This design was run with modified .lib files in place of the original ASAP7 PDK's. Gate delays, capacitances and power were changed (see the excerpt below), so these are not the results of the original ASAP7. The PDK's .lef, .gds and wire RC files are unchanged.

[src/rtl/rot_dma_ctrl.sv]
// rot_dma_ctrl -- tile sequencer in front of the AHB dma engine.
// Moves one frame as a series of tiles: read burst into the input buffer,
// rotate-core pass, write burst out of the output buffer. It then advances
// the source/destination pointers and reports frame done, abort or error.
//
// Ports
//   I_CTL_HCLK, I_CTL_HRESET        clock, async active-high reset
//   I_CTL_START, I_CTL_ABORT        frame start pulse, abort request
//   I_CTL_SRC_ADDR, I_CTL_DST_ADDR  frame base byte addresses (word aligned)
//   I_CTL_TOTAL_WORDS               frame length in 32-bit words
//   I_CTL_DMA_DONE, I_CTL_CORE_DONE completion pulses from dma / rotate core
//   O_CTL_DMA_*                     dma command (start, addr, count, write, size)
//   O_CTL_CORE_START                rotate-core start pulse
//   O_CTL_BUSY, O_CTL_DONE          frame in progress, frame-end pulse
//   O_CTL_ABORTED, O_CTL_ERR        sticky end-status flags
//
// Build option: define ROT_DMA_CTRL_TIMEOUT_EN to add a watchdog on the
// three wait states (TIMEOUT_CYC cycles). Without it ERR stays 0.
//
// state    | meaning
// IDLE     | no frame; waiting for START
// RD_REQ   | issue read burst of the current tile
// RD_WAIT  | read burst in flight
// ROT_REQ  | issue rotate-core start
// ROT_WAIT | rotate core busy
// WR_REQ   | issue write burst of the current tile
// WR_WAIT  | write burst in flight
// NEXT     | advance pointers, size the next tile or finish
module rot_dma_ctrl #(
   parameter int BURST_LEN   = 16,
   parameter int LEN_W       = 16,
   parameter int TIMEOUT_CYC = 1024
) (
   input  logic             I_CTL_HCLK,
   input  logic             I_CTL_HRESET,
   input  logic             I_CTL_START,
   input  logic             I_CTL_ABORT,
   input  logic [31:0]      I_CTL_SRC_ADDR,
   input  logic [31:0]      I_CTL_DST_ADDR,
   input  logic [LEN_W-1:0] I_CTL_TOTAL_WORDS,
   input  logic             I_CTL_DMA_DONE,
   input  logic             I_CTL_CORE_DONE,
   output logic             O_CTL_DMA_START,
   output logic [31:0]      O_CTL_DMA_ADDR,
   output logic [4:0]       O_CTL_DMA_COUNT,
   output logic             O_CTL_DMA_WRITE,
   output logic [2:0]       O_CTL_DMA_SIZE,
   output logic             O_CTL_CORE_START,
   output logic             O_CTL_BUSY,
   output logic             O_CTL_DONE,
   output logic             O_CTL_ABORTED,
   output logic             O_CTL_ERR
);

   typedef enum logic [2:0] {
      S_IDLE, S_RD_REQ, S_RD_WAIT, S_ROT_REQ, S_ROT_WAIT, S_WR_REQ, S_WR_WAIT, S_NEXT
   } state_t;

   state_t           state, state_nxt;
   logic [31:0]      src_ptr, dst_ptr, beat_bytes;
   logic [LEN_W-1:0] remain, remain_adv;
   logic [4:0]       beats, beats_adv;
   logic             abort_q, done_q, aborted_q, err_q;
   logic             load_frame, advance, end_ok, end_abort, end_err;
   logic             abort_hit, in_wait, wd_tc, rd_phase, wr_phase;

   // beats is cleared on START, so the first pass through NEXT only sizes
   // the first tile; later passes retire the finished tile and size the next.
   assign beat_bytes = {25'd0, beats, 2'b00};
   assign remain_adv = remain - LEN_W'(beats);
   assign beats_adv  = (remain_adv > LEN_W'(BURST_LEN)) ? 5'(BURST_LEN) : remain_adv[4:0];
   assign in_wait    = (state == S_RD_WAIT) || (state == S_ROT_WAIT) || (state == S_WR_WAIT);
   assign abort_hit  = abort_q | I_CTL_ABORT;

`ifdef ROT_DMA_CTRL_TIMEOUT_EN
   localparam int WD_W = $clog2(TIMEOUT_CYC + 1);
   logic [WD_W-1:0] wd_cnt;
   logic            wait_entry;

   assign wait_entry = (state_nxt != state) &&
                       ((state_nxt == S_RD_WAIT) || (state_nxt == S_ROT_WAIT) ||
                        (state_nxt == S_WR_WAIT));

   // Loaded on entry so terminal count lands exactly TIMEOUT_CYC cycles later.
   always_ff @(posedge I_CTL_HCLK or posedge I_CTL_HRESET) begin
      if (I_CTL_HRESET) begin
         wd_cnt <= '0;
      end else if (wait_entry) begin
         wd_cnt <= WD_W'(TIMEOUT_CYC - 1);
      end else if (in_wait && (wd_cnt != '0)) begin
         wd_cnt <= wd_cnt - 1'b1;
      end
   end

   assign wd_tc = in_wait && (wd_cnt == '0);
`else
   // Watchdog compiled out: constant false for any legal TIMEOUT_CYC.
   assign wd_tc = (TIMEOUT_CYC < 0);
`endif

   always_comb begin
      state_nxt  = state;
      load_frame = 1'b0;
      advance    = 1'b0;
      end_ok     = 1'b0;
      end_abort  = 1'b0;
      end_err    = 1'b0;
      case (state)
         S_IDLE: begin
            if (I_CTL_START) begin
               load_frame = 1'b1;
               state_nxt  = S_NEXT;
            end
         end
         S_RD_REQ:  state_nxt = S_RD_WAIT;
         S_RD_WAIT: begin
            if (I_CTL_DMA_DONE) begin
               end_abort = abort_hit;
               state_nxt = abort_hit ? S_IDLE : S_ROT_REQ;
            end else if (wd_tc) begin
               end_err   = 1'b1;
               state_nxt = S_IDLE;
            end
         end
         S_ROT_REQ:  state_nxt = S_ROT_WAIT;
         S_ROT_WAIT: begin
            if (I_CTL_CORE_DONE) begin
               end_abort = abort_hit;
               state_nxt = abort_hit ? S_IDLE : S_WR_REQ;
            end else if (wd_tc) begin
               end_err   = 1'b1;
               state_nxt = S_IDLE;
            end
         end
         S_WR_REQ:  state_nxt = S_WR_WAIT;
         S_WR_WAIT: begin
            if (I_CTL_DMA_DONE) begin
               end_abort = abort_hit;
               state_nxt = abort_hit ? S_IDLE : S_NEXT;
            end else if (wd_tc) begin
               end_err   = 1'b1;
               state_nxt = S_IDLE;
            end
         end
         S_NEXT: begin
            advance = 1'b1;
            if (remain_adv == '0) begin
               end_ok    = 1'b1;
               state_nxt = S_IDLE;
            end else begin
               state_nxt = S_RD_REQ;
            end
         end
         default: state_nxt = S_IDLE;
      endcase
   end

   always_ff @(posedge I_CTL_HCLK or posedge I_CTL_HRESET) begin
      if (I_CTL_HRESET) begin
         state     <= S_IDLE;
         src_ptr   <= '0;
         dst_ptr   <= '0;
         remain    <= '0;
         beats     <= '0;
         abort_q   <= 1'b0;
         done_q    <= 1'b0;
         aborted_q <= 1'b0;
         err_q     <= 1'b0;
      end else begin
         state  <= state_nxt;
         done_q <= end_ok | end_abort | end_err;
         if (load_frame) begin
            src_ptr   <= I_CTL_SRC_ADDR;
            dst_ptr   <= I_CTL_DST_ADDR;
            remain    <= I_CTL_TOTAL_WORDS;
            beats     <= '0;
            abort_q   <= 1'b0;
            aborted_q <= 1'b0;
            err_q     <= 1'b0;
         end else begin
            if (advance) begin
               src_ptr <= src_ptr + beat_bytes;
               dst_ptr <= dst_ptr + beat_bytes;
               remain  <= remain_adv;
               beats   <= beats_adv;
            end
            if (state_nxt == S_IDLE) begin
               abort_q <= 1'b0;
            end else if (I_CTL_ABORT && (state != S_IDLE)) begin
               abort_q <= 1'b1;
            end
            if (end_abort) aborted_q <= 1'b1;
            if (end_err)   err_q     <= 1'b1;
         end
      end
   end

   assign rd_phase = (state == S_RD_REQ) || (state == S_RD_WAIT);
   assign wr_phase = (state == S_WR_REQ) || (state == S_WR_WAIT);

   assign O_CTL_DMA_START  = (state == S_RD_REQ) || (state == S_WR_REQ);
   assign O_CTL_DMA_ADDR   = wr_phase ? dst_ptr : (rd_phase ? src_ptr : 32'd0);
   assign O_CTL_DMA_COUNT  = (rd_phase || wr_phase) ? beats : 5'd0;
   assign O_CTL_DMA_WRITE  = wr_phase;
   assign O_CTL_DMA_SIZE   = 3'b010;
   assign O_CTL_CORE_START = (state == S_ROT_REQ);
   assign O_CTL_BUSY       = (state != S_IDLE);
   assign O_CTL_DONE       = done_q;
   assign O_CTL_ABORTED    = aborted_q;
   assign O_CTL_ERR        = err_q;

endmodule

[config.mk]
export PLATFORM = asap7
export DESIGN_NAME = rot_dma_ctrl
export DESIGN_NICKNAME = d
export VERILOG_FILES = /design/src/rtl/rot_dma_ctrl.sv
export SDC_FILE = /design/constraint.sdc
export NUM_CORES = 1
export LEC_CHECK = 0
export ABC_AREA = 1
export ABC_CLOCK_PERIOD_IN_PS = 490
export BUFFER_PORTS_ARGS = -buffer_cell BUFx4_ASAP7_75t_R
export CAP_MARGIN = 25
export CELL_PAD_IN_SITES_DETAIL_PLACEMENT = 0
export CELL_PAD_IN_SITES_GLOBAL_PLACEMENT = 1
export CORE_UTILIZATION = 42
export CORNER = WC
export DETAILED_ROUTE_END_ITERATION = 6
export PLACE_DENSITY_LB_ADDON = 0.08
export SLEW_MARGIN = 20
export SYNTH_ARGS = -nofsm -noshare
export SYNTH_HDL_FRONTEND = slang
export SYNTH_SLANG_ARGS = --single-unit
export WC_NLDM_LIB_FILES = /design/modified/asap7sc7p5t_AO_RVT_SS_nldm_211120.lib /design/modified/asap7sc7p5t_INVBUF_RVT_SS_nldm_220122.lib /design/modified/asap7sc7p5t_OA_RVT_SS_nldm_211120.lib /design/modified/asap7sc7p5t_SIMPLE_RVT_SS_nldm_211120.lib /design/modified/asap7sc7p5t_SEQ_RVT_SS_nldm_220123.lib
[constraint.sdc]
# times in ps, capacitances in fF
create_clock -name I_CTL_HCLK -period 490 [get_ports I_CTL_HCLK]
set_clock_uncertainty 5 [all_clocks]
set_input_delay 24.5 -clock I_CTL_HCLK [delete_from_list [all_inputs] [get_ports I_CTL_HCLK]]
set_output_delay 24.5 -clock I_CTL_HCLK [all_outputs]
set_load 0.5 [all_outputs]
[asap7_excerpts/config.mk]
# From asap7/config.mk (excerpt)
# A value set with ?= is a default, which the design's own settings replace.
export DONT_USE_CELLS          = *x1p*_ASAP7* *xp*_ASAP7*
export DONT_USE_CELLS          += SDF* ICG*
export IO_PLACER_H             ?= M4
export IO_PLACER_V             ?= M5
export PLACE_DENSITY ?= 0.60
export MIN_ROUTING_LAYER       ?= M2
export MIN_CLK_ROUTING_LAYER   ?= M4
export MAX_ROUTING_LAYER       ?= M7
[asap7_excerpts/tech.lef]
# From asap7/lef/asap7_tech_1x_201209.lef (excerpt)
LAYER M1
  TYPE ROUTING ;
  DIRECTION VERTICAL ;
  PITCH 0.036 ;
  WIDTH 0.018 ;
END M1
LAYER M2
  TYPE ROUTING ;
  DIRECTION HORIZONTAL ;
  WIDTH 0.018 ;
  PITCH 0.045 0.036 ;
END M2
LAYER M3
  TYPE ROUTING ;
  DIRECTION VERTICAL ;
  PITCH 0.036 ;
  WIDTH 0.018 ;
END M3
LAYER M4
  TYPE ROUTING ;
  DIRECTION HORIZONTAL ;
  PITCH 0.048 ;
  WIDTH 0.024 ;
END M4
LAYER M5
  TYPE ROUTING ;
  DIRECTION VERTICAL ;
  PITCH 0.048 ;
  WIDTH 0.024 ;
END M5
LAYER M6
  TYPE ROUTING ;
  DIRECTION HORIZONTAL ;
  PITCH 0.064 ;
  WIDTH 0.032 ;
END M6
LAYER M7
  TYPE ROUTING ;
  DIRECTION VERTICAL ;
  PITCH 0.064 ;
  WIDTH 0.032 ;
  TYPE ROUTING ;
  DIRECTION VERTICAL ;
END M7
# From asap7/lef/asap7sc7p5t_28_R_1x_220121a.lef (excerpt)
SITE asap7sc7p5t
  CLASS CORE ;
  SIZE 0.054 BY 0.270 ;
END asap7sc7p5t
[asap7_excerpts/setRC.tcl]
# From asap7/setRC.tcl (excerpt)
# kohm/um and fF/um, for estimates until the routed wires are extracted.
set_layer_rc -layer M2 -resistance 4.62311E-02 -capacitance 1.84542E-01
set_layer_rc -layer M3 -resistance 3.63251E-02 -capacitance 1.53955E-01
set_layer_rc -layer M4 -resistance 2.03083E-02 -capacitance 1.89434E-01
set_layer_rc -layer M5 -resistance 1.93005E-02 -capacitance 1.71593E-01
set_layer_rc -layer M6 -resistance 1.18619E-02 -capacitance 1.76146E-01
set_layer_rc -layer M7 -resistance 1.25311E-02 -capacitance 1.47030E-01
set_wire_rc -signal -resistance 3.23151E-02 -capacitance 1.73323E-01
set_wire_rc -clock -resistance 5.13971E-02 -capacitance 1.44549E-01
[asap7_excerpts/modified/cells.lib]
/* modified .lib (not the original values) */
/* Excerpt of the modified library that the flow read. It holds, for a selection of cell families,
   the type with the most instances after synthesis (run 1). It also covers part of the worst setup
   path after layout (run 1). Delay tables are given for some arcs of that path, cut to the rows and
   columns near its slews and loads. Where several tables fit an arc's edges, the slowest sets its
   delay; tables that set no delay on this path are left out. Further tables are examples, with
   their first few index points only. Units and nominal conditions, the same in each file, are given
   once. Everything else is left out. */
/* /design/modified/asap7sc7p5t_AO_RVT_SS_nldm_211120.lib (modified) */
library (asap7sc7p5t_AO_RVT_SS_nldm_211120) {
  delay_model : table_lookup;
  capacitive_load_unit (1,ff);
  leakage_power_unit : "1pW";
  time_unit : "1ps";
  voltage_unit : "1V";
  input_threshold_pct_fall : 50;
  input_threshold_pct_rise : 50;
  nom_voltage : 0.63;
  output_threshold_pct_fall : 50;
  output_threshold_pct_rise : 50;
  slew_lower_threshold_pct_fall : 10;
  slew_lower_threshold_pct_rise : 10;
  slew_upper_threshold_pct_fall : 90;
  slew_upper_threshold_pct_rise : 90;
  lu_table_template (delay_template_7x7_x1) {
    variable_1 : input_net_transition;
    variable_2 : total_output_net_capacitance;
  }
  cell (AO21x1_ASAP7_75t_R) {
    area : 0.08748;
    pin (Y) {
      direction : output;
      function : "(A1 * A2) + (B)";
      timing () {
        related_pin : "A2";
        timing_sense : positive_unate;
        timing_type : combinational;
        cell_fall (delay_template_7x7_x1) {
          index_1 ("10, 20, 40, 80");
          index_2 ("0.72, 1.44, 2.88, 5.76");
          values ( \
            "31.0059, 35.7751, 43.976, 58.9861", \
            "34.0095, 38.7674, 46.9896, 62.004", \
            "39.9903, 44.6852, 52.9288, 67.873", \
            "48.1492, 53.2227, 61.7951, 77.1625" \
          );
        }
      }
    }
    pin (A1) {
      direction : input;
      capacitance : 0.493926;
      rise_capacitance : 0.493926;
      fall_capacitance : 0.486778;
    }
    pin (A2) {
      direction : input;
      capacitance : 0.507122;
      rise_capacitance : 0.506893;
      fall_capacitance : 0.507122;
    }
    pin (B) {
      direction : input;
      capacitance : 0.507975;
      rise_capacitance : 0.504327;
      fall_capacitance : 0.507975;
    }
  }
  cell (AO22x1_ASAP7_75t_R) {
    area : 0.13122;
    leakage_power () {
      value : 996.679;
    }
    pin (Y) {
      direction : output;
      function : "(A1 * A2) + (B1 * B2)";
    }
    pin (A1) {
      direction : input;
      capacitance : 0.333518;
      rise_capacitance : 0.333518;
      fall_capacitance : 0.332176;
    }
    pin (A2) {
      direction : input;
      capacitance : 0.365452;
      rise_capacitance : 0.363172;
      fall_capacitance : 0.365452;
    }
    pin (B1) {
      direction : input;
      capacitance : 0.355018;
      rise_capacitance : 0.355018;
      fall_capacitance : 0.350425;
    }
    pin (B2) {
      direction : input;
      capacitance : 0.379566;
      rise_capacitance : 0.379566;
      fall_capacitance : 0.37939;
    }
  }
}
/* /design/modified/asap7sc7p5t_INVBUF_RVT_SS_nldm_220122.lib (modified) */
library (asap7sc7p5t_INVBUF_RVT_SS_nldm_211120) {
  lu_table_template (delay_template_7x7_x1) {
    variable_1 : input_net_transition;
    variable_2 : total_output_net_capacitance;
  }
  cell (BUFx2_ASAP7_75t_R) {
    area : 0.0729;
    leakage_power () {
      value : 735.501;
    }
    pin (Y) {
      direction : output;
      function : "A";
      timing () {
        related_pin : "A";
        timing_sense : positive_unate;
        timing_type : combinational;
        cell_rise (delay_template_7x7_x1) {
          index_1 ("5, 10, 20");
          index_2 ("1.44, 2.88, 5.76");
          values ( \
            "16.8409, 20.4963, 27.1621", \
            "18.1499, 21.8217, 28.4189", \
            "20.6289, 24.2676, 30.9395" \
          );
        }
      }
    }
    pin (A) {
      direction : input;
      capacitance : 0.379875;
      rise_capacitance : 0.379875;
      fall_capacitance : 0.379781;
    }
  }
  cell (INVx1_ASAP7_75t_R) {
    area : 0.04374;
    leakage_power () {
      value : 282.863;
    }
    pin (Y) {
      direction : output;
      function : "!A";
      timing () {
        related_pin : "A";
        timing_sense : negative_unate;
        timing_type : combinational;
        cell_fall (delay_template_7x7_x1) {
          index_1 ("40, 80");
          index_2 ("1.44, 2.88");
          values ( \
            "24.9455, 33.8397", \
            "34.1902, 46.6695" \
          );
        }
      }
    }
    pin (A) {
      direction : input;
      capacitance : 0.434075;
      rise_capacitance : 0.434075;
      fall_capacitance : 0.433584;
    }
  }
}
/* /design/modified/asap7sc7p5t_OA_RVT_SS_nldm_211120.lib (modified) */
library (asap7sc7p5t_OA_RVT_SS_nldm_211120) {
  lu_table_template (delay_template_7x7_x1) {
    variable_1 : input_net_transition;
    variable_2 : total_output_net_capacitance;
  }
  cell (OAI21x1_ASAP7_75t_R) {
    area : 0.11664;
    leakage_power () {
      value : 897.329;
    }
    pin (Y) {
      direction : output;
      function : "(!A1 * !A2) + (!B)";
      timing () {
        related_pin : "A1";
        timing_sense : negative_unate;
        timing_type : combinational;
        cell_rise (delay_template_7x7_x1) {
          index_1 ("5, 10");
          index_2 ("0.72, 1.44");
          values ( \
            "13.9031, 18.2052", \
            "15.2011, 19.4827" \
          );
        }
      }
    }
    pin (A1) {
      direction : input;
      capacitance : 0.802027;
      rise_capacitance : 0.802027;
      fall_capacitance : 0.794414;
    }
    pin (A2) {
      direction : input;
      capacitance : 0.682006;
      rise_capacitance : 0.682006;
      fall_capacitance : 0.680549;
    }
    pin (B) {
      direction : input;
      capacitance : 0.910697;
      rise_capacitance : 0.909979;
      fall_capacitance : 0.910697;
    }
  }
}
/* /design/modified/asap7sc7p5t_SIMPLE_RVT_SS_nldm_211120.lib (modified) */
library (asap7sc7p5t_SIMPLE_RVT_SS_nldm_211120) {
  lu_table_template (delay_template_7x7_x1) {
    variable_1 : input_net_transition;
    variable_2 : total_output_net_capacitance;
  }
  power_lut_template (power_template_7x7_x1) {
    variable_1 : input_transition_time;
    variable_2 : total_output_net_capacitance;
  }
  cell (AND2x2_ASAP7_75t_R) {
    area : 0.08748;
    leakage_power () {
      value : 971.138;
    }
    pin (Y) {
      direction : output;
      function : "(A * B)";
    }
    pin (A) {
      direction : input;
      capacitance : 0.402746;
      rise_capacitance : 0.402746;
      fall_capacitance : 0.393439;
    }
    pin (B) {
      direction : input;
      capacitance : 0.441349;
      rise_capacitance : 0.440899;
      fall_capacitance : 0.441349;
    }
  }
  cell (AND3x4_ASAP7_75t_R) {
    area : 0.20412;
    pin (Y) {
      direction : output;
      function : "(A * B * C)";
      timing () {
        related_pin : "B";
        timing_sense : positive_unate;
        timing_type : combinational;
        cell_fall (delay_template_7x7_x1) {
          index_1 ("20, 40");
          index_2 ("2.88, 5.76, 11.52");
          values ( \
            "44.8391, 50.3034, 59.2221", \
            "52.437, 57.8861, 66.8236" \
          );
        }
      }
    }
    pin (A) {
      direction : input;
      capacitance : 0.836686;
      rise_capacitance : 0.836267;
      fall_capacitance : 0.836686;
    }
    pin (B) {
      direction : input;
      capacitance : 0.798876;
      rise_capacitance : 0.798876;
      fall_capacitance : 0.769271;
    }
    pin (C) {
      direction : input;
      capacitance : 0.827551;
      rise_capacitance : 0.827551;
      fall_capacitance : 0.796089;
    }
  }
  cell (FAx1_ASAP7_75t_R) {
    area : 0.20412;
    leakage_power () {
      value : 1408.29;
    }
    pin (CON) {
      direction : output;
      function : "(!A * !B) + (!A * !CI) + (!B * !CI)";
      timing () {
        related_pin : "B";
        timing_sense : negative_unate;
        timing_type : combinational;
        when : "(!A * CI)";
        cell_rise (delay_template_7x7_x1) {
          index_1 ("20, 40, 80");
          index_2 ("1.44, 2.88");
          values ( \
            "33.1835, 47.199", \
            "37.6176, 51.4372", \
            "46.9358, 60.7245" \
          );
        }
      }
    }
    pin (SN) {
      direction : output;
      function : "(A * B * !CI) + (A * !B * CI) + (!A * B * CI) + (!A * !B * !CI)";
    }
    pin (A) {
      direction : input;
      capacitance : 1.64779;
      rise_capacitance : 1.64779;
      fall_capacitance : 1.64456;
    }
    pin (B) {
      direction : input;
      capacitance : 1.80297;
      rise_capacitance : 1.80198;
      fall_capacitance : 1.80297;
    }
    pin (CI) {
      direction : input;
      capacitance : 1.36818;
      rise_capacitance : 1.36367;
      fall_capacitance : 1.36818;
    }
  }
  cell (NAND2x1_ASAP7_75t_R) {
    area : 0.08748;
    leakage_power () {
      value : 673.134;
    }
    pin (Y) {
      direction : output;
      function : "(!A) + (!B)";
      internal_power () {
        related_pin : "B";
        rise_power (power_template_7x7_x1) {
          index_1 ("5, 10");
          index_2 ("0.72, 1.44, 2.88");
          values ( \
            "0.142447, 0.146903, 0.150144", \
            "0.136597, 0.142176, 0.14604" \
          );
        }
      }
    }
    pin (A) {
      direction : input;
      capacitance : 0.813911;
      rise_capacitance : 0.813911;
      fall_capacitance : 0.78533;
    }
    pin (B) {
      direction : input;
      capacitance : 0.813511;
      rise_capacitance : 0.81343;
      fall_capacitance : 0.813511;
    }
  }
  cell (NAND2x2_ASAP7_75t_R) {
    area : 0.1458;
    pin (Y) {
      direction : output;
      function : "(!A) + (!B)";
      timing () {
        related_pin : "B";
        timing_sense : negative_unate;
        timing_type : combinational;
        cell_rise (delay_template_7x7_x1) {
          index_1 ("10, 20");
          index_2 ("2.88, 5.76, 11.52");
          values ( \
            "11.129, 16.5686, 27.3821", \
            "13.0477, 18.6155, 29.4561" \
          );
        }
      }
    }
    pin (A) {
      direction : input;
      capacitance : 1.57627;
      rise_capacitance : 1.57627;
      fall_capacitance : 1.52269;
    }
    pin (B) {
      direction : input;
      capacitance : 1.68164;
      rise_capacitance : 1.68164;
      fall_capacitance : 1.6796;
    }
  }
  cell (NOR2x1_ASAP7_75t_R) {
    area : 0.08748;
    leakage_power () {
      value : 1068.5;
    }
    pin (Y) {
      direction : output;
      function : "(!A * !B)";
      timing () {
        related_pin : "A";
        timing_sense : negative_unate;
        timing_type : combinational;
        cell_fall (delay_template_7x7_x1) {
          index_1 ("20, 40");
          index_2 ("0.72, 1.44, 2.88");
          values ( \
            "9.92131, 12.0373, 16.1045", \
            "13.4855, 16.1566, 20.4973" \
          );
        }
      }
      internal_power () {
        related_pin : "B";
        rise_power (power_template_7x7_x1) {
          index_1 ("5, 10, 20");
          index_2 ("0.72, 1.44");
          values ( \
            "0.139669, 0.141702", \
            "0.135924, 0.138363", \
            "0.132903, 0.134887" \
          );
        }
      }
    }
    pin (A) {
      direction : input;
      capacitance : 0.742762;
      rise_capacitance : 0.721343;
      fall_capacitance : 0.742762;
    }
    pin (B) {
      direction : input;
      capacitance : 0.754967;
      rise_capacitance : 0.754967;
      fall_capacitance : 0.753605;
    }
  }
  cell (OR3x1_ASAP7_75t_R) {
    area : 0.08748;
    leakage_power () {
      value : 1021.48;
    }
    pin (Y) {
      direction : output;
      function : "(A) + (B) + (C)";
      timing () {
        related_pin : "A";
        timing_sense : positive_unate;
        timing_type : combinational;
        cell_rise (delay_template_7x7_x1) {
          index_1 ("5, 10");
          index_2 ("0.72, 1.44");
          values ( \
            "15.0156, 18.8196", \
            "16.3769, 20.1996" \
          );
        }
      }
    }
    pin (A) {
      direction : input;
      capacitance : 0.598605;
      rise_capacitance : 0.598605;
      fall_capacitance : 0.597799;
    }
    pin (B) {
      direction : input;
      capacitance : 0.556884;
      rise_capacitance : 0.549697;
      fall_capacitance : 0.556884;
    }
    pin (C) {
      direction : input;
      capacitance : 0.557452;
      rise_capacitance : 0.547714;
      fall_capacitance : 0.557452;
    }
  }
  cell (TIEHIx1_ASAP7_75t_R) {
    area : 0.04374;
    leakage_power () {
      value : 0.485264;
    }
    pin (H) {
      direction : output;
      function : "1";
    }
  }
  cell (XOR2x2_ASAP7_75t_R) {
    area : 0.16038;
    leakage_power () {
      value : 2073.66;
    }
    pin (Y) {
      direction : output;
      function : "(A * !B) + (!A * B)";
      timing () {
        related_pin : "A";
        timing_sense : positive_unate;
        timing_type : combinational;
        when : "!B";
        cell_rise (delay_template_7x7_x1) {
          index_1 ("5, 10");
          index_2 ("1.44, 2.88, 5.76");
          values ( \
            "29.4809, 34.93, 44.3187", \
            "30.7808, 36.2183, 45.6004" \
          );
        }
      }
    }
    pin (A) {
      direction : input;
      capacitance : 0.711694;
      rise_capacitance : 0.658146;
      fall_capacitance : 0.711694;
    }
    pin (B) {
      direction : input;
      capacitance : 0.756971;
      rise_capacitance : 0.756971;
      fall_capacitance : 0.750248;
    }
  }
}
/* /design/modified/asap7sc7p5t_SEQ_RVT_SS_nldm_220123.lib (modified) */
library (asap7sc7p5t_SEQ_RVT_SS_nldm_220123) {
  lu_table_template (delay_template_7x7) {
    variable_1 : input_net_transition;
    variable_2 : total_output_net_capacitance;
  }
  power_lut_template (passive_power_template_7x1) {
    variable_1 : input_transition_time;
  }
  cell (DFFASRHQNx1_ASAP7_75t_R) {
    area : 0.37908;
    leakage_power () {
      value : 1962.15;
    }
    pin (QN) {
      direction : output;
      function : "IQN";
      timing () {
        related_pin : "CLK";
        timing_sense : non_unate;
        timing_type : rising_edge;
        cell_rise (delay_template_7x7) {
          index_1 ("10, 20, 40");
          index_2 ("1.44, 2.88");
          values ( \
            "56.3631, 65.259", \
            "58.8223, 67.7193", \
            "63.3908, 72.2858" \
          );
        }
      }
    }
    pin (CLK) {
      direction : input;
      capacitance : 0.394924;
      rise_capacitance : 0.394924;
      fall_capacitance : 0.39439;
      internal_power () {
        when : "(!D * !RESETN * !SETN * !QN)";
        rise_power (passive_power_template_7x1) {
          index_1 ("5, 10, 20");
          values ( \
            "0.108257, 0.107455, 0.106185" \
          );
        }
      }
    }
    pin (D) {
      direction : input;
      capacitance : 0.480308;
      rise_capacitance : 0.480308;
      fall_capacitance : 0.474741;
    }
    pin (RESETN) {
      direction : input;
      capacitance : 0.640663;
      rise_capacitance : 0.640663;
      fall_capacitance : 0.63797;
    }
    pin (SETN) {
      direction : input;
      capacitance : 0.934033;
      rise_capacitance : 0.934033;
      fall_capacitance : 0.933569;
    }
    ff (IQN,IQNN) {
      clear : "!SETN";
      clocked_on : "CLK";
      next_state : "!D";
      preset : "!RESETN";
    }
  }
}
The following results are with the modified .lib, not the original.
# Yosys cells after proc, flatten, opt, wreduce, memory -nomap -nowiden
# Cells that the tools add are included.
# word_totals
regBits	92
word_cells	70
# op_classes
addsub	3
n_lt_le_gt_ge	1
n_eq_ne	7
n_mux	35
bitwise	2
reduce_logical	13
# ops
operator	n
32-bit 2-to-1 mux	6
32-bit by 7-bit adder with 32-bit output	2
16-bit 2-to-1 mux	2
3-bit one-hot mux with 8 select lines	1
5-bit 2-to-1 mux	4
3-bit 2-to-1 mux	6
16-bit by 5-bit > comparator with 1-bit output (second input constant)	1
16-bit zero test	1
16-bit by 5-bit subtractor with 16-bit output	1
1-bit 2-to-1 mux	14
3-bit equality test (second input constant)	4
3-bit by 2-bit equality test with 1-bit output (second input constant)	2
3-bit zero test	2
3-bit nonzero test	2
1-bit logical OR	4
2-bit nonzero test	2
3-bit by 1-bit equality test with 1-bit output (second input constant)	1
2-bit 2-to-1 mux	1
1-bit OR	2
1-bit one-hot mux with 2 select lines	1
2-bit OR reduction	1
1-bit logical AND	1

# Depth between registers and ports, before layout
# Gate-level depths: netlist (run 1).
# depth
depth_word	7
mapped_depth	19
mapped_depth_nobuf	18

# Least setup slack after synthesis (run 1)
# OpenSTA, ideal clock, no wires.
# synth_timing
kind	register to register
startpoint	register beats[1]
endpoint	register dst_ptr[31]
setup_time_ps	21.8
arrival_time_ps	450.0
required_time_ps	463.2
setup_slack_ps	13.2
path_stages_with_launch	18
path_cell_list	DFFASRHQNx1 INVx3 FAx1 INVx1 AO21x1 AO21x1 FAx1 NOR2x1 NAND2x1 NOR2x1 AND3x4 NAND3x1 NOR2x1 NAND2x1 NAND2x1 NAND3x1 NAND2x1 NAND2x1
# synth_between
elab_chain_len	3
# synth_lines
element	line	source
start: declaration	62	logic [4:0] beats, beats_adv;
start signal: assignment	185	beats <= beats_adv;
32-bit by 7-bit adder with 32-bit output	183	dst_ptr <= dst_ptr + beat_bytes;
32-bit 2-to-1 mux	181	if (advance) begin
32-bit 2-to-1 mux	172	if (load_frame) begin
end signal: assignment	183	
end: declaration	60	logic [31:0] src_ptr, dst_ptr, beat_bytes;
# Every way passes these cells. The select of a mux whose other input is x is not followed.
# A chain may end at the register's enable or synchronous reset.

# Worst setup path after layout (run 1)
# layout_timing
startpoint	register dst_ptr[2]
endpoint	register dst_ptr[29]
# layout_between
elab_chain_len	3
# layout_lines
element	line
32-bit by 7-bit adder with 32-bit output	183
32-bit 2-to-1 mux	181
32-bit 2-to-1 mux	172
# Every way passes these cells. The select of a mux whose other input is x is not followed.

# The excerpt's cells in the synthesized netlist (run 1)
# synth_cell_usage
cell	n	total_area_um2
NOR2x1	175	15.309
INVx1	123	5.380
NAND2x1	109	9.535
DFFASRHQNx1	91	34.496
AO22x1	57	7.480
BUFx2	40	2.916
OAI21x1	33	3.849
AO21x1	33	2.887
XOR2x2	12	1.925
AND2x2	12	1.050
OR3x1	7	0.612
FAx1	5	1.021
AND3x4	1	0.204
NAND2x2	1	0.146
TIEHIx1	1	0.044
other types (32)	196	25.573
total	896	112.426

# Cell delays on the worst setup path of the routed design (run 1)
# With extracted wires. A load is pins plus wire; the timer also models wire resistance, so a delay can differ from the table's value at that load.
# layout_path_start
kind	register to register
launch_clock_arrival_ps	61.0
# layout_arcs
cell	pins	edges	input_wire_delay_ps	input_slew_ps	fanout	output_load_fF	arc_delay_ps
DFFASRHQNx1	CLK to QN	rise to rise	0.0	28.3	3	2.13	64.9
NOR2x1	A to Y	rise to fall	0.1	34.4	2	2.49	18.0
FAx1	B to CON	fall to rise	0.3	20.7	2	1.62	35.0
INVx1	A to Y	rise to fall	0.2	57.1	2	1.48	29.1
AO21x1	A2 to Y	fall to fall	0.1	30.6	1	0.57	36.2
AO21x1	A2 to Y	fall to fall	0.0	14.8	1	1.98	40.1
FAx1	A to CON	fall to rise	0.3	29.2	2	1.73	36.4
NOR2x1	B to Y	rise to fall	0.1	59.1	2	1.76	18.4
NAND2x1	B to Y	fall to rise	0.1	18.7	3	2.14	15.3
NOR2x1	B to Y	rise to fall	0.1	25.1	3	2.41	14.7
AND3x4	B to Y	fall to fall	0.2	20.2	6	6.61	51.4
NAND2x2	A to Y	fall to rise	0.8	29.4	2	2.12	14.9
NOR2x2	B to Y	rise to fall	0.3	16.6	3	3.09	10.5
NAND2x2	B to Y	fall to rise	0.4	15.1	5	4.97	15.6
NOR3x1	A to Y	rise to fall	1.2	28.3	2	1.95	15.0
NOR3x1	C to Y	fall to rise	0.2	21.3	1	0.97	13.5
NOR2x1	B to Y	rise to fall	0.1	21.1	1	0.83	9.3
NOR2x1	B to Y	fall to rise	0.1	10.1	1	0.56	7.1
# layout_capture
arrival_time_ps	511.0
required_time_ps	526.8
setup_slack_ps	15.8

The following results are with the modified .lib, not the original.
==> key figures, run 1 <==
Run status
  – Status: complete, no violations

STA
  – Hold Vio Cnt, Final: 0
  – Fin crit period: approximately 470 ps
  – Max Slew Vio Count: 0
  – Slew HR: between 40% and 50%
  – Fin crit share: 96.77%
  – RSZ-0062 raised after global routing: true
  – Hold WS: 3.946 ps
  – Post-route setup TNS: 0 ps
  – Max Freq: 2109 MHz
  – Worst Max-Slew Pin Slew: 162.1 ps
  – Finish-stage setup viols: 0

Die
  – Initial Util: between 40% and 50%
  – Die area: ~340 um2
  – Die span in x: 18.36 um
  – Row cnt: 60
  – IO Count: ~130
  – Chip height: approximately 18 um
  – Core area: 264.2 um2

Logic synthesis
  – Cells after Synth: approximately 900
  – Ys flop type: DFFASRHQNx1
  – Most common cell in the netlist: NOR2x1
  – Synth Warn #: 1
  – Syn_area_per_cell: 0.1255 um2
  – Sequential share of the synthesized area: 30.68%
  – Top cell type's share of synthesized area: 30.68%
  – Post-synth ARST share: 100.0%
  – Netlist cell types: 47
  – Seq cells post-synth: 91
  – Synthesized cell area: around 110 um2
  – Post-synth top cells: NOR2x1 (175), INVx1 (123), NAND2x1 (109), DFFASRHQNx1 (91), AO22x1 (57)
  – Dominant cells by area after synthesis: DFFASRHQNx1 (31%), NOR2x1 (14%), NAND2x1 (8.5%)
  – Synth area leader: DFFASRHQNx1

Power
  – Max rail drop VDD: 3.797 mV
  – Pwr dens: 7030 nW/um2
  – Static leakage: about 730 nW

GRT
  – Grt ovf: 0
  – Global-route usage over all layers: 9.426%
  – Pin count of the biggest net entering global routing: 92
  – Vias in the first global route: approximately 7900
  – First-pass GRT wire length: 4110 um

Worst setup path
  – CP delay by family, top: simple AND/OR/NAND/NOR gates
  – Worst Path Buf+Inv: 1
  – Worst path required time: 527 ps
  – Crit end category: flip-flop
  – Slowest stage delay, CP: 65 ps
  – Setup CP Type: reg -> reg
  – Critical path, cell by cell: NOR2x1 > FAx1 > INVx1 > AO21x1 > AO21x1 > FAx1 > NOR2x1 > NAND2x1 > NOR2x1 > AND3x4 > NAND2x2 > NOR2x2 > NAND2x2 > NOR3x1 > NOR3x1 > NOR2x1 > NOR2x1
  – Most frequent CP cell: NOR2x1
  – Crit-path max FO: 6
  – Critical path arrival: around 510 ps
  – Slowest-stage cell, CP: DFFASRHQNx1
  – Startpoint Class: flip-flop

Clock network
  – Max Buffers Root-to-Sink: 2
  – CTS H-Tree Depth: 3
  – Clk slew on worst S/H paths: 29 ps
  – CTS tree: built
  – Root Driver: BUFx4
  – Clk sinks: 91
  – CTS buffer count: 9
  – Clk Latency, worst-skew pair: 63 ps

Cells and area
  – Non-filler cells, final: approximately 1200
  – Nets: 1209
  – P&R area growth vs syn: 19.92%
  – Antenna diodes: 0
  – Share of post-route cells with drive strength above 1: a little over a quarter
  – Filler cell count: 1558
  – Final instance area: 134.8 um2

Worst hold path
  – Worst hold path type: in -> reg

Place
  – Placed cell count: 1192
  – # port buffers: 128
  – Dpl cell area: 129.5 um2
  – Global placement routability congestion: around 0.55
  – DP HPWL: between 1500 and 2000 um

Route
  – DR vias/cell: just under 7
  – Avg WL per Cell: 2.113 um
  – Via count: 8444
  – DRT Wirelength: 2627 um
  – # DRC: 0
  – Initial DRC Count: 131
  – Post-route ant nets: 0
  – Pre-antenna DRT Iters: 4

Flow run
  – Max Cap Viol: 0
==> layer usage <==
| metal | wire (um) | share of wire (%) | global-route usage (%) | vias to the layer above |
|---|---|---|---|---|
| M1 | - | - | - | 3216 |
| M3 | 1225 | 47 | 18.18 | 391 |
| M5 | 73 | 2.8 | 2.116 | 0 |
| M2 | 1120 | 43 | 23.45 | 4762 |
| M7 | 0 | 0 | 0 | - |
| M6 | 0 | 0 | 0 | 0 |
| M4 | 208 | 7.9 | 2.507 | 75 |
==> power by group <==
part	internal (W)	total [W]	switching (W)	leakage, nW
registers	0.000145	0.000212	0.0000670	104
logic	0.000246	0.000656	0.000409	619
clock network	0.0000206	0.0000803	0.0000597	10.2
==> cell type report <==
class	instances	area, um2	area share (%)
timing repair buffer	178	18.17	13.47
multi-input combinational	608	66.46	49.29
tap	120	3.499	2.595
tie	95	4.155	3.082
inverter	135	6.255	4.639
clock inverter	6	0.7727	0.5732
clock buffer	10	1.021	0.7570
sequential	91	34.50	25.59
==> what timing repair did <==
item                                    4_1_cts  5_1_grt
endpoints found under the hold margin        27        2
resized for setup                             0       11
endpoints found under the setup margin        2       11
setup buffers                                 1        4
hold buffers                                 28        2
pin swaps                                     0        4
==> logic make-up (layout without fill, tap and decap cells) <==
kind of cell               after synthesis  count (layout)  synth area share (%)
and+or+nand+nor                        383             383                 34.02
AOI/OAI and AO/OA                      202             202                 21.09
buffers and inverters                  195             329                 10.61
DFF                                     91              91                 30.68
xor gates and xnor gates                18              18                 2.620
adders and majority gates                5               5                0.9078
other                                    2              95               0.07781
==> worst reg2reg max path, stage delays in order, from the launching register on <==
cell         delay [ps]
DFFASRHQNx1          65
NOR2x1               18
FAx1                 35
INVx1                29
AO21x1               36
AO21x1               40
FAx1                 37
NOR2x1               19
NAND2x1              15
NOR2x1               15
AND3x4               52
NAND2x2              16
NOR2x2               11
NAND2x2              16
NOR3x1               16
NOR3x1               14
NOR2x1                9
NOR2x1                7
==> worst paths after layout <==
path | start | end | slack (ps) | depth (start not counted)
worst min-delay path | I_CTL_TOTAL_WORDS[3] | remain[3]$_DFFE_PP0P_ | 4 | 2
worst max-delay path | dst_ptr[2]$_DFFE_PP0P_ | dst_ptr[29]$_DFFE_PP0P_ | 16 | 17
worst max register to register | dst_ptr[2]$_DFFE_PP0P_ | dst_ptr[29]$_DFFE_PP0P_ | 16 | 17
min in group asynchronous | I_CTL_HRESET | src_ptr[21]$_DFFE_PP0P_ | 14 | 3
worst min register to register | dst_ptr[12]$_DFFE_PP0P_ | dst_ptr[12]$_DFFE_PP0P_ | 52 | 1
max in group asynchronous | I_CTL_HRESET | O_CTL_DONE$_DFF_PP0_ | 423 | 3
==> stage by stage <==
step                      util [%]  power [W]  setup WS [ps]
after floorplan                  -  0.0007485          13.21
after global placement       49.03  0.0008680          8.628
after detailed placement     49.03  0.0008682          3.274
after CTS                    50.54  0.0009544          1.816
after global routing         51.03   0.001009         -8.345
final                        51.03  0.0009478          15.81
==> registers in the layout, indices dropped and copies added, names as in the netlist <==
name	cells
src_ptr	32
dst_ptr	32
abort_q	1
O_CTL_DONE	1
remain	16
beats	5
O_CTL_ABORTED	1
state	3
==> cells in the final DEF, fill, tap and decap left out, types with 3 or more instances in the layout <==
| cell | n |
|---|---|
| AOI22x1 | 11 |
| AO22x1 | 57 |
| NAND2x1 | 105 |
| NOR2x2 | 10 |
| OR4x1 | 5 |
| AOI21x1 | 12 |
| AND2x2 | 12 |
| BUFx2 | 30 |
| TIELOx1 | 3 |
| AND3x1 | 9 |
| XOR2x1 | 3 |
| OR3x1 | 7 |
| FAx1 | 5 |
| TIEHIx1 | 92 |
| OA211x2 | 4 |
| INVx3 | 7 |
| OAI21x1 | 33 |
| INVx4 | 3 |
| AO221x1 | 12 |
| AO21x2 | 15 |
| INVx1 | 120 |
| OA21x2 | 20 |
| DFFASRHQNx1 | 91 |
| AO21x1 | 33 |
| NOR3x1 | 30 |
| NAND2x2 | 5 |
| BUFx6f | 20 |
| INVx2 | 8 |
| XOR2x2 | 12 |
| NOR2x1 | 172 |
| BUFx4 | 138 |
| NAND3x1 | 18 |
Power figures use the tool's default switching activity.
==> inputs of run 2 (changes only) <==
Settings changed: CORE_MARGIN set to 0.5.
The following results are with the modified .lib, not the original.
==> run 2 against run 1 <==
Compared with the run above: clock power grew 4.2%; combinational power is essentially flat; register-to-register slack lost 7 ps; sequential share of layout area shrank 0.19 points; power grew 0.31%; critical path type unchanged; highest routed layer unchanged; cell count grew 0.40%; via count shrank 0.21%.
==> key figures, run 2 (synthesis results as in run 1) <==
Clock network
  – Clk sinks: between 90 and 100
  – Clk Latency, worst-skew pair: 64 ps
  – Max Buffers Root-to-Sink: 2
  – CTS tree: built
  – Clk slew on worst S/H paths: just under 30 ps
  – CTS H-Tree Depth: 3
  – CTS buffer count: 9
  – Root Driver: BUFx4

Die
  – IO Count: 133
  – Die span in x: 17.36 um
  – Core area: ~260 um2
  – Row cnt: 60
  – Die area: about 300 um2
  – Initial Util: 42.55%
  – Chip height: 17.36 um

Cells and area
  – Area of the multi-input gates: 66.72 um2
  – Antenna diodes: 0
  – P&R area growth vs syn: 20.84%
  – Share of post-route cells with drive strength above 1: 26.95%
  – Top Registers: dst_ptr (32), src_ptr (32), remain (16)
  – Non-filler cells, final: approximately 1200
  – Nets: 1214
  – Filler cell count: 1549
  – Most common cell after layout, fill and taps aside: NOR2x1
  – Sequential cell area: 34.50 um2
  – Commonest non-fill, non-tap cells in the layout: NOR2x1 (171), BUFx4 (137), INVx1 (120)
  – Final core occ: 51.42%

Power
  – Max rail drop VDD: 3.495 mV
  – Sequential power share: 22.3%
  – Combinational Power Share: 68.9%
  – Pwr dens: 6998 nW/um2
  – Sw frac: 56.56%
  – Internal: roughly 0.00041 W
  – Clk pwr share: 8.8%
  – Net load switching power: 0.0005377 W
  – Static leakage: 740.7 nW

Worst setup path
  – Crit end category: flip-flop
  – Worst reg2reg path depth: 18
  – Setup CP Type: reg -> reg
  – Crit path from: beats[1]$_DFFE_PP0P_
  – Critical path arrival: 537 ps
  – Reg2reg setup slack: 8 ps
  – Crit-path max FO: 6
  – Worst path required time: 546 ps
  – Startpoint Class: flip-flop
  – R2R Path End: dst_ptr[26]$_DFFE_PP0P_
  – Critical Path End: dst_ptr[26]$_DFFE_PP0P_
  – Worst r2r src: beats[1]$_DFFE_PP0P_

GRT
  – M3 global-route usage: 19.87%
  – First-pass GRT wire length: 3966 um
  – Pin count of the biggest net entering global routing: 92
  – GRT busiest layer: M2
  – M2 GRT Util: between 20% and 30%
  – Vias in the first global route: 7880
  – Grt ovf: 0
  – M4 GRT Util: 2.415%
  – Global-route usage over all layers: around 10%

Route
  – DRT Wirelength: 2531 um
  – Via count: 8426
  – # DRC: 0
  – Pre-antenna DRT Iters: 4
  – Initial DRC Count: 136
  – Avg WL per Cell: 2.028 um
  – DR vias/cell: 6.752
  – Post-route ant nets: 0

STA
  – Fin worst setup slack: ~8.5 ps
  – Fin crit share: 98.27%
  – Fin crit period: 481.5 ps
  – Hold WS: 2.519 ps
  – Slew HR: 49.60%
  – Max Freq: 2077 MHz
  – Hold Vio Cnt, Final: 0
  – RSZ-0062 raised after global routing: true
  – Worst Max-Slew Pin Slew: 161.3 ps
  – Finish-stage setup viols: 0
  – Post-route setup TNS: 0 ps
  – Max Slew Vio Count: 0

Run status
  – Status: complete, no violations

Place
  – Global placement routability congestion: about 0.55
  – # port buffers: 128
  – Setup Slack @ Placement: 1.485 ps
  – Placed cell count: 1191
  – DP HPWL: about 1800 um

Flow run
  – Max Cap Viol: 0

Worst hold path
  – Worst hold path type: in -> reg
run 2: how the worst min path moves through the flow:
stage | from | end | slack [ps] | cells past startpoint
after floorplan | I_CTL_DST_ADDR[28] | dst_ptr[28]$_DFFE_PP0P_ | 25 | 2
after global placement | dst_ptr[12]$_DFFE_PP0P_ | dst_ptr[12]$_DFFE_PP0P_ | 52 | 1
after detailed placement | dst_ptr[12]$_DFFE_PP0P_ | dst_ptr[12]$_DFFE_PP0P_ | 53 | 1
after CTS | I_CTL_DST_ADDR[2] | dst_ptr[2]$_DFFE_PP0P_ | 1 | 2
after global routing | I_CTL_DST_ADDR[4] | dst_ptr[4]$_DFFE_PP0P_ | 0.3 | 2
final | I_CTL_DST_ADDR[28] | dst_ptr[28]$_DFFE_PP0P_ | 3 | 4
run 2: critical path, stage by stage (launching register included):
cell and delay, ps:
DFFASRHQNx1 70, INVx3 19, FAx1 30, INVx1 28
AO21x1 36, AO21x1 41, FAx1 37, NOR2x1 20
NAND2x1 16, NOR2x1 12, AND3x4 52, NAND3x2 22
NOR2x2 15, BUFx6f 19, BUFx6f 16, NAND3x2 8
NAND3x1 10, NAND2x1 12, NAND2x1 6
run 2: area by class of cell:
| class | instances | area share (%) |
|---|---|---|
| Inverter | 135 | 4.593 |
| Tie cell | 95 | 3.059 |
| Clock inverter | 7 | 0.8478 |
| Clock buffer | 9 | 0.6761 |
| Timing Repair Buffer | 183 | 13.75 |
| Tap cell | 120 | 2.576 |
| Sequential cell | 91 | 25.39 |
| Multi-Input combinational cell | 608 | 49.11 |
run 2: what timing repair did:
| action | in CTS | in global routing |
|---|---|---|
| setup buffers | 0 | 8 |
| cloned | 0 | 0 |
| pin swaps | 0 | 15 |
| endpoints found under the setup margin | 3 | 11 |
| resized for setup | 0 | 12 |
| hold buffers | 29 | 4 |
| endpoints found under the hold margin | 28 | 4 |
run 2: metrics by stage:
stage	area, um2	total power, W
2_1_floorplan	116.5	0.0007485
3_3_place_gp	129.4	0.0008636
3_5_place_dp	129.4	0.0008628
4_1_cts	133.6	0.0009515
5_1_grt	135.9	0.001011
6_report	135.9	0.0009507
run 2: layer usage:
metal / share of wire [%] / wire, um
M2: 43 / 1077
M3: 48 / 1206
M4: 7.9 / 199
M5: 1.9 / 47
M6: 0 / 0
M7: 0 / 0
run 2: power groups by stage:
stage / logic (W) / clock network (W) / registers, W
floorplan: 0.000548 / 0 / 0.000200
global placement: 0.000650 / 0 / 0.000214
detailed placement: 0.000650 / 0 / 0.000213
CTS: 0.000655 / 0.0000847 / 0.000212
global route: 0.000703 / 0.0000899 / 0.000219
finish: 0.000655 / 0.0000837 / 0.000212
==> inputs of run 3 (changes only) <==
Settings changed: CORE_UTILIZATION 42 to 40.
The following results are with the modified .lib, not the original.
==> run 3 against run 2 <==
Compared with the run above: sequential cell count stayed put; sequential power is essentially flat; sequential share of layout area up 0.27 points; core utilization fell by 2.5 points; clock-buffer cell count increased by 2; highest routed layer unchanged; global-route usage is 0.26 points lower; power down 0.57%; wire length is 1.9% higher; worst hold slack gained 1.8 ps; register-to-register slack gained 13 ps; clock power down 6.0%.
==> key figures, run 3 (synthesis results as in run 1) <==
Worst setup path
  – Worst Path Buf+Inv: 2
  – Critical path, cell by cell: INVx3 > FAx1 > INVx1 > AO21x1 > AO21x1 > FAx1 > NOR2x1 > NAND2x1 > NOR2x1 > AND3x4 > NAND3x2 > NOR2x2 > NAND2x1 > NAND2x1 > NAND3x1 > NAND2x1 > NAND2x1
  – Crit. path cell count: 17
  – Slowest stage delay, CP: 65 ps
  – Startpoint Class: flip-flop
  – Most frequent CP cell: NAND2x1
  – Crit end category: flip-flop
  – Reg2reg setup slack: 22 ps
  – Worst r2r src: beats[1]$_DFFE_PP0P_
  – R2R Path End: dst_ptr[31]$_DFFE_PP0P_
  – Setup CP Type: reg -> reg
  – Slowest-stage cell, CP: DFFASRHQNx1
  – Worst reg2reg path depth: 17
  – Crit-path max FO: 6
  – CP delay by family, top: simple AND/OR/NAND/NOR gates
  – Worst path required time: about 530 ps
  – Critical path arrival: about 500 ps

Cells and area
  – Final instance area: 134.4 um2
  – Filler cell count: 1576
  – P&R area growth vs syn: 19.57%
  – Share of post-route cells with drive strength above 1: 25.98%
  – Commonest non-fill, non-tap cells in the layout: NOR2x1 (173), BUFx4 (139), INVx1 (122)
  – Non-filler cells, final: 1246
  – Top Registers: dst_ptr (32), src_ptr (32), remain (16)
  – Antenna diodes: 0
  – Nets: 1210
  – Most common cell after layout, fill and taps aside: NOR2x1

Die
  – Initial Util: around 41%
  – Chip height: 17.77 um
  – Die area: 315.6 um2
  – IO Count: 133
  – Core area: 274.8 um2
  – Die span in x: 17.77 um
  – Row cnt: 61

Power
  – Pwr dens: 7033 nW/um2
  – Net load switching power: 0.0005333 W
  – Clk pwr share: 8.3%
  – Static leakage: 730.0 nW
  – Max rail drop VDD: 3.432 mV
  – Internal: 0.0004113 W
  – Sequential power share: 22.4%
  – Sw frac: 56.41%
  – Combinational Power Share: 69.3%

GRT
  – Global-route usage over all layers: 10.05%
  – Pin count of the biggest net entering global routing: 65
  – Vias in the first global route: a little under 8000
  – First-pass GRT wire length: around 4100 um
  – Grt ovf: 0

Route
  – DR vias/cell: 6.724
  – Initial DRC Count: 85
  – # DRC: 0
  – Pre-antenna DRT Iters: 3
  – Via count: 8378
  – DRT Wirelength: 2579 um
  – Post-route ant nets: 0
  – M4 wire len: between 150 and 200 um
  – Avg WL per Cell: 2.070 um
  – DR WL M3: 1211 um
  – M2 Routed Length: between 1000 and 1500 um

Worst hold path
  – Hold Path Sink: state[1]$_DFF_PP0_
  – Hold path start: I_CTL_DMA_DONE
  – Hold Path Depth: 6
  – Worst hold path type: in -> reg

Clock network
  – CTS buffer count: 9
  – Clk Latency, worst-skew pair: between 60 and 70 ps
  – CTS tree: built
  – Clk slew on worst S/H paths: ~29 ps
  – CTS H-Tree Depth: 3
  – Clk sinks: 91
  – Root Driver: BUFx4
  – Max Buffers Root-to-Sink: 2

Place
  – Placed cell count: between 1000 and 1500
  – # port buffers: 128
  – DP HPWL: 1867 um
  – Setup Slack @ Placement: 1.433 ps
  – Dpl cell area: 129.7 um2
  – Global placement routability congestion: 0.5328

STA
  – Hold Vio Cnt, Final: 0
  – Post-route setup TNS: 0 ps
  – Max Slew Vio Count: 0
  – Finish-stage setup viols: 0
  – Hold WS: approximately 4.3 ps
  – Worst Max-Slew Pin Slew: 173.5 ps
  – Max Freq: 2136 MHz
  – Fin crit share: 95.55%
  – Fin crit period: 468.2 ps
  – Fin worst setup slack: 21.80 ps
  – Slew HR: 45.79%

Run status
  – Status: complete, no violations

Flow run
  – Max Cap Viol: 0
==> run 3: cell count changes in the layout (fill, tap and decap cells not counted), sizes merged <==
cell / before / now
CKINVDC: 2 / 0
BUF: 192 / 190
==> run 3: how the worst max path moves through the flow <==
stage | from | end | slack, ps
final | beats[1]$_DFFE_PP0P_ | dst_ptr[31]$_DFFE_PP0P_ | 22
after global routing | beats[1]$_DFFE_PP0P_ | dst_ptr[29]$_DFFE_PP0P_ | -2
after CTS | beats[1]$_DFFE_PP0P_ | dst_ptr[31]$_DFFE_PP0P_ | 3
after detailed placement | beats[1]$_DFFE_PP0P_ | dst_ptr[31]$_DFFE_PP0P_ | 1
after global placement | beats[1]$_DFFE_PP0P_ | dst_ptr[31]$_DFFE_PP0P_ | 8
after floorplan | beats[1]$_DFFE_PP0P_ | dst_ptr[31]$_DFFE_PP0P_ | 13
==> run 3: area by class of cell <==
type	instances	area (um2)	share of cell area (%)
well taps	122	3.558	2.646
clock buffers	11	1.123	0.8351
inverters	135	6.211	4.620
multi-input cells	608	66.22	49.26
flip-flops and latches	91	34.50	25.66
repair buffers	179	18.24	13.57
tie cells	95	4.155	3.091
clock inverters	5	0.4228	0.3145
==> run 3: power by group through the flow <==
stage | clock (W) | sequential (W) | combinational (W)
after CTS | 0.0000812 | 0.000212 | 0.000657
after detailed placement | 0 | 0.000213 | 0.000653
after global placement | 0 | 0.000213 | 0.000653
after global routing | 0.0000859 | 0.000218 | 0.000703
final | 0.0000787 | 0.000211 | 0.000655
after floorplan | 0 | 0.000200 | 0.000548
==> run 3: tightest hold or removal path, stage by stage <==
cell     delay (ps)
BUFx4            19
INVx1            10
NOR2x1            9
NOR2x1            9
NOR2x1            9
NAND2x1           7
==> run 3: stage by stage <==
stage	total power, W	utilization, %
floorplan	0.0007485	-
global placement	0.0008665	47.21
global route	0.001007	48.92
finish	0.0009454	48.92
CTS	0.0009505	48.56
detailed placement	0.0008657	47.21
==> run 3: what timing repair did <==
item | 4_1_cts | 5_1_grt
setup buffers | 1 | 3
gates resized for setup | 0 | 4
setup endpoints to repair | 1 | 11
hold buffers | 28 | 3
cloned | 0 | 0
hold endpoints to repair | 27 | 3
pin swaps | 0 | 2
==> run 3: layer usage <==
layer,GRT usage [%],vias up,part of all wire [%]
M1,-,3220,-
M2,25.53,4674,44
M3,19.66,418,47
M4,2.500,66,7.2
M5,1.608,0,1.5
M6,0,0,0
M7,0,-,0
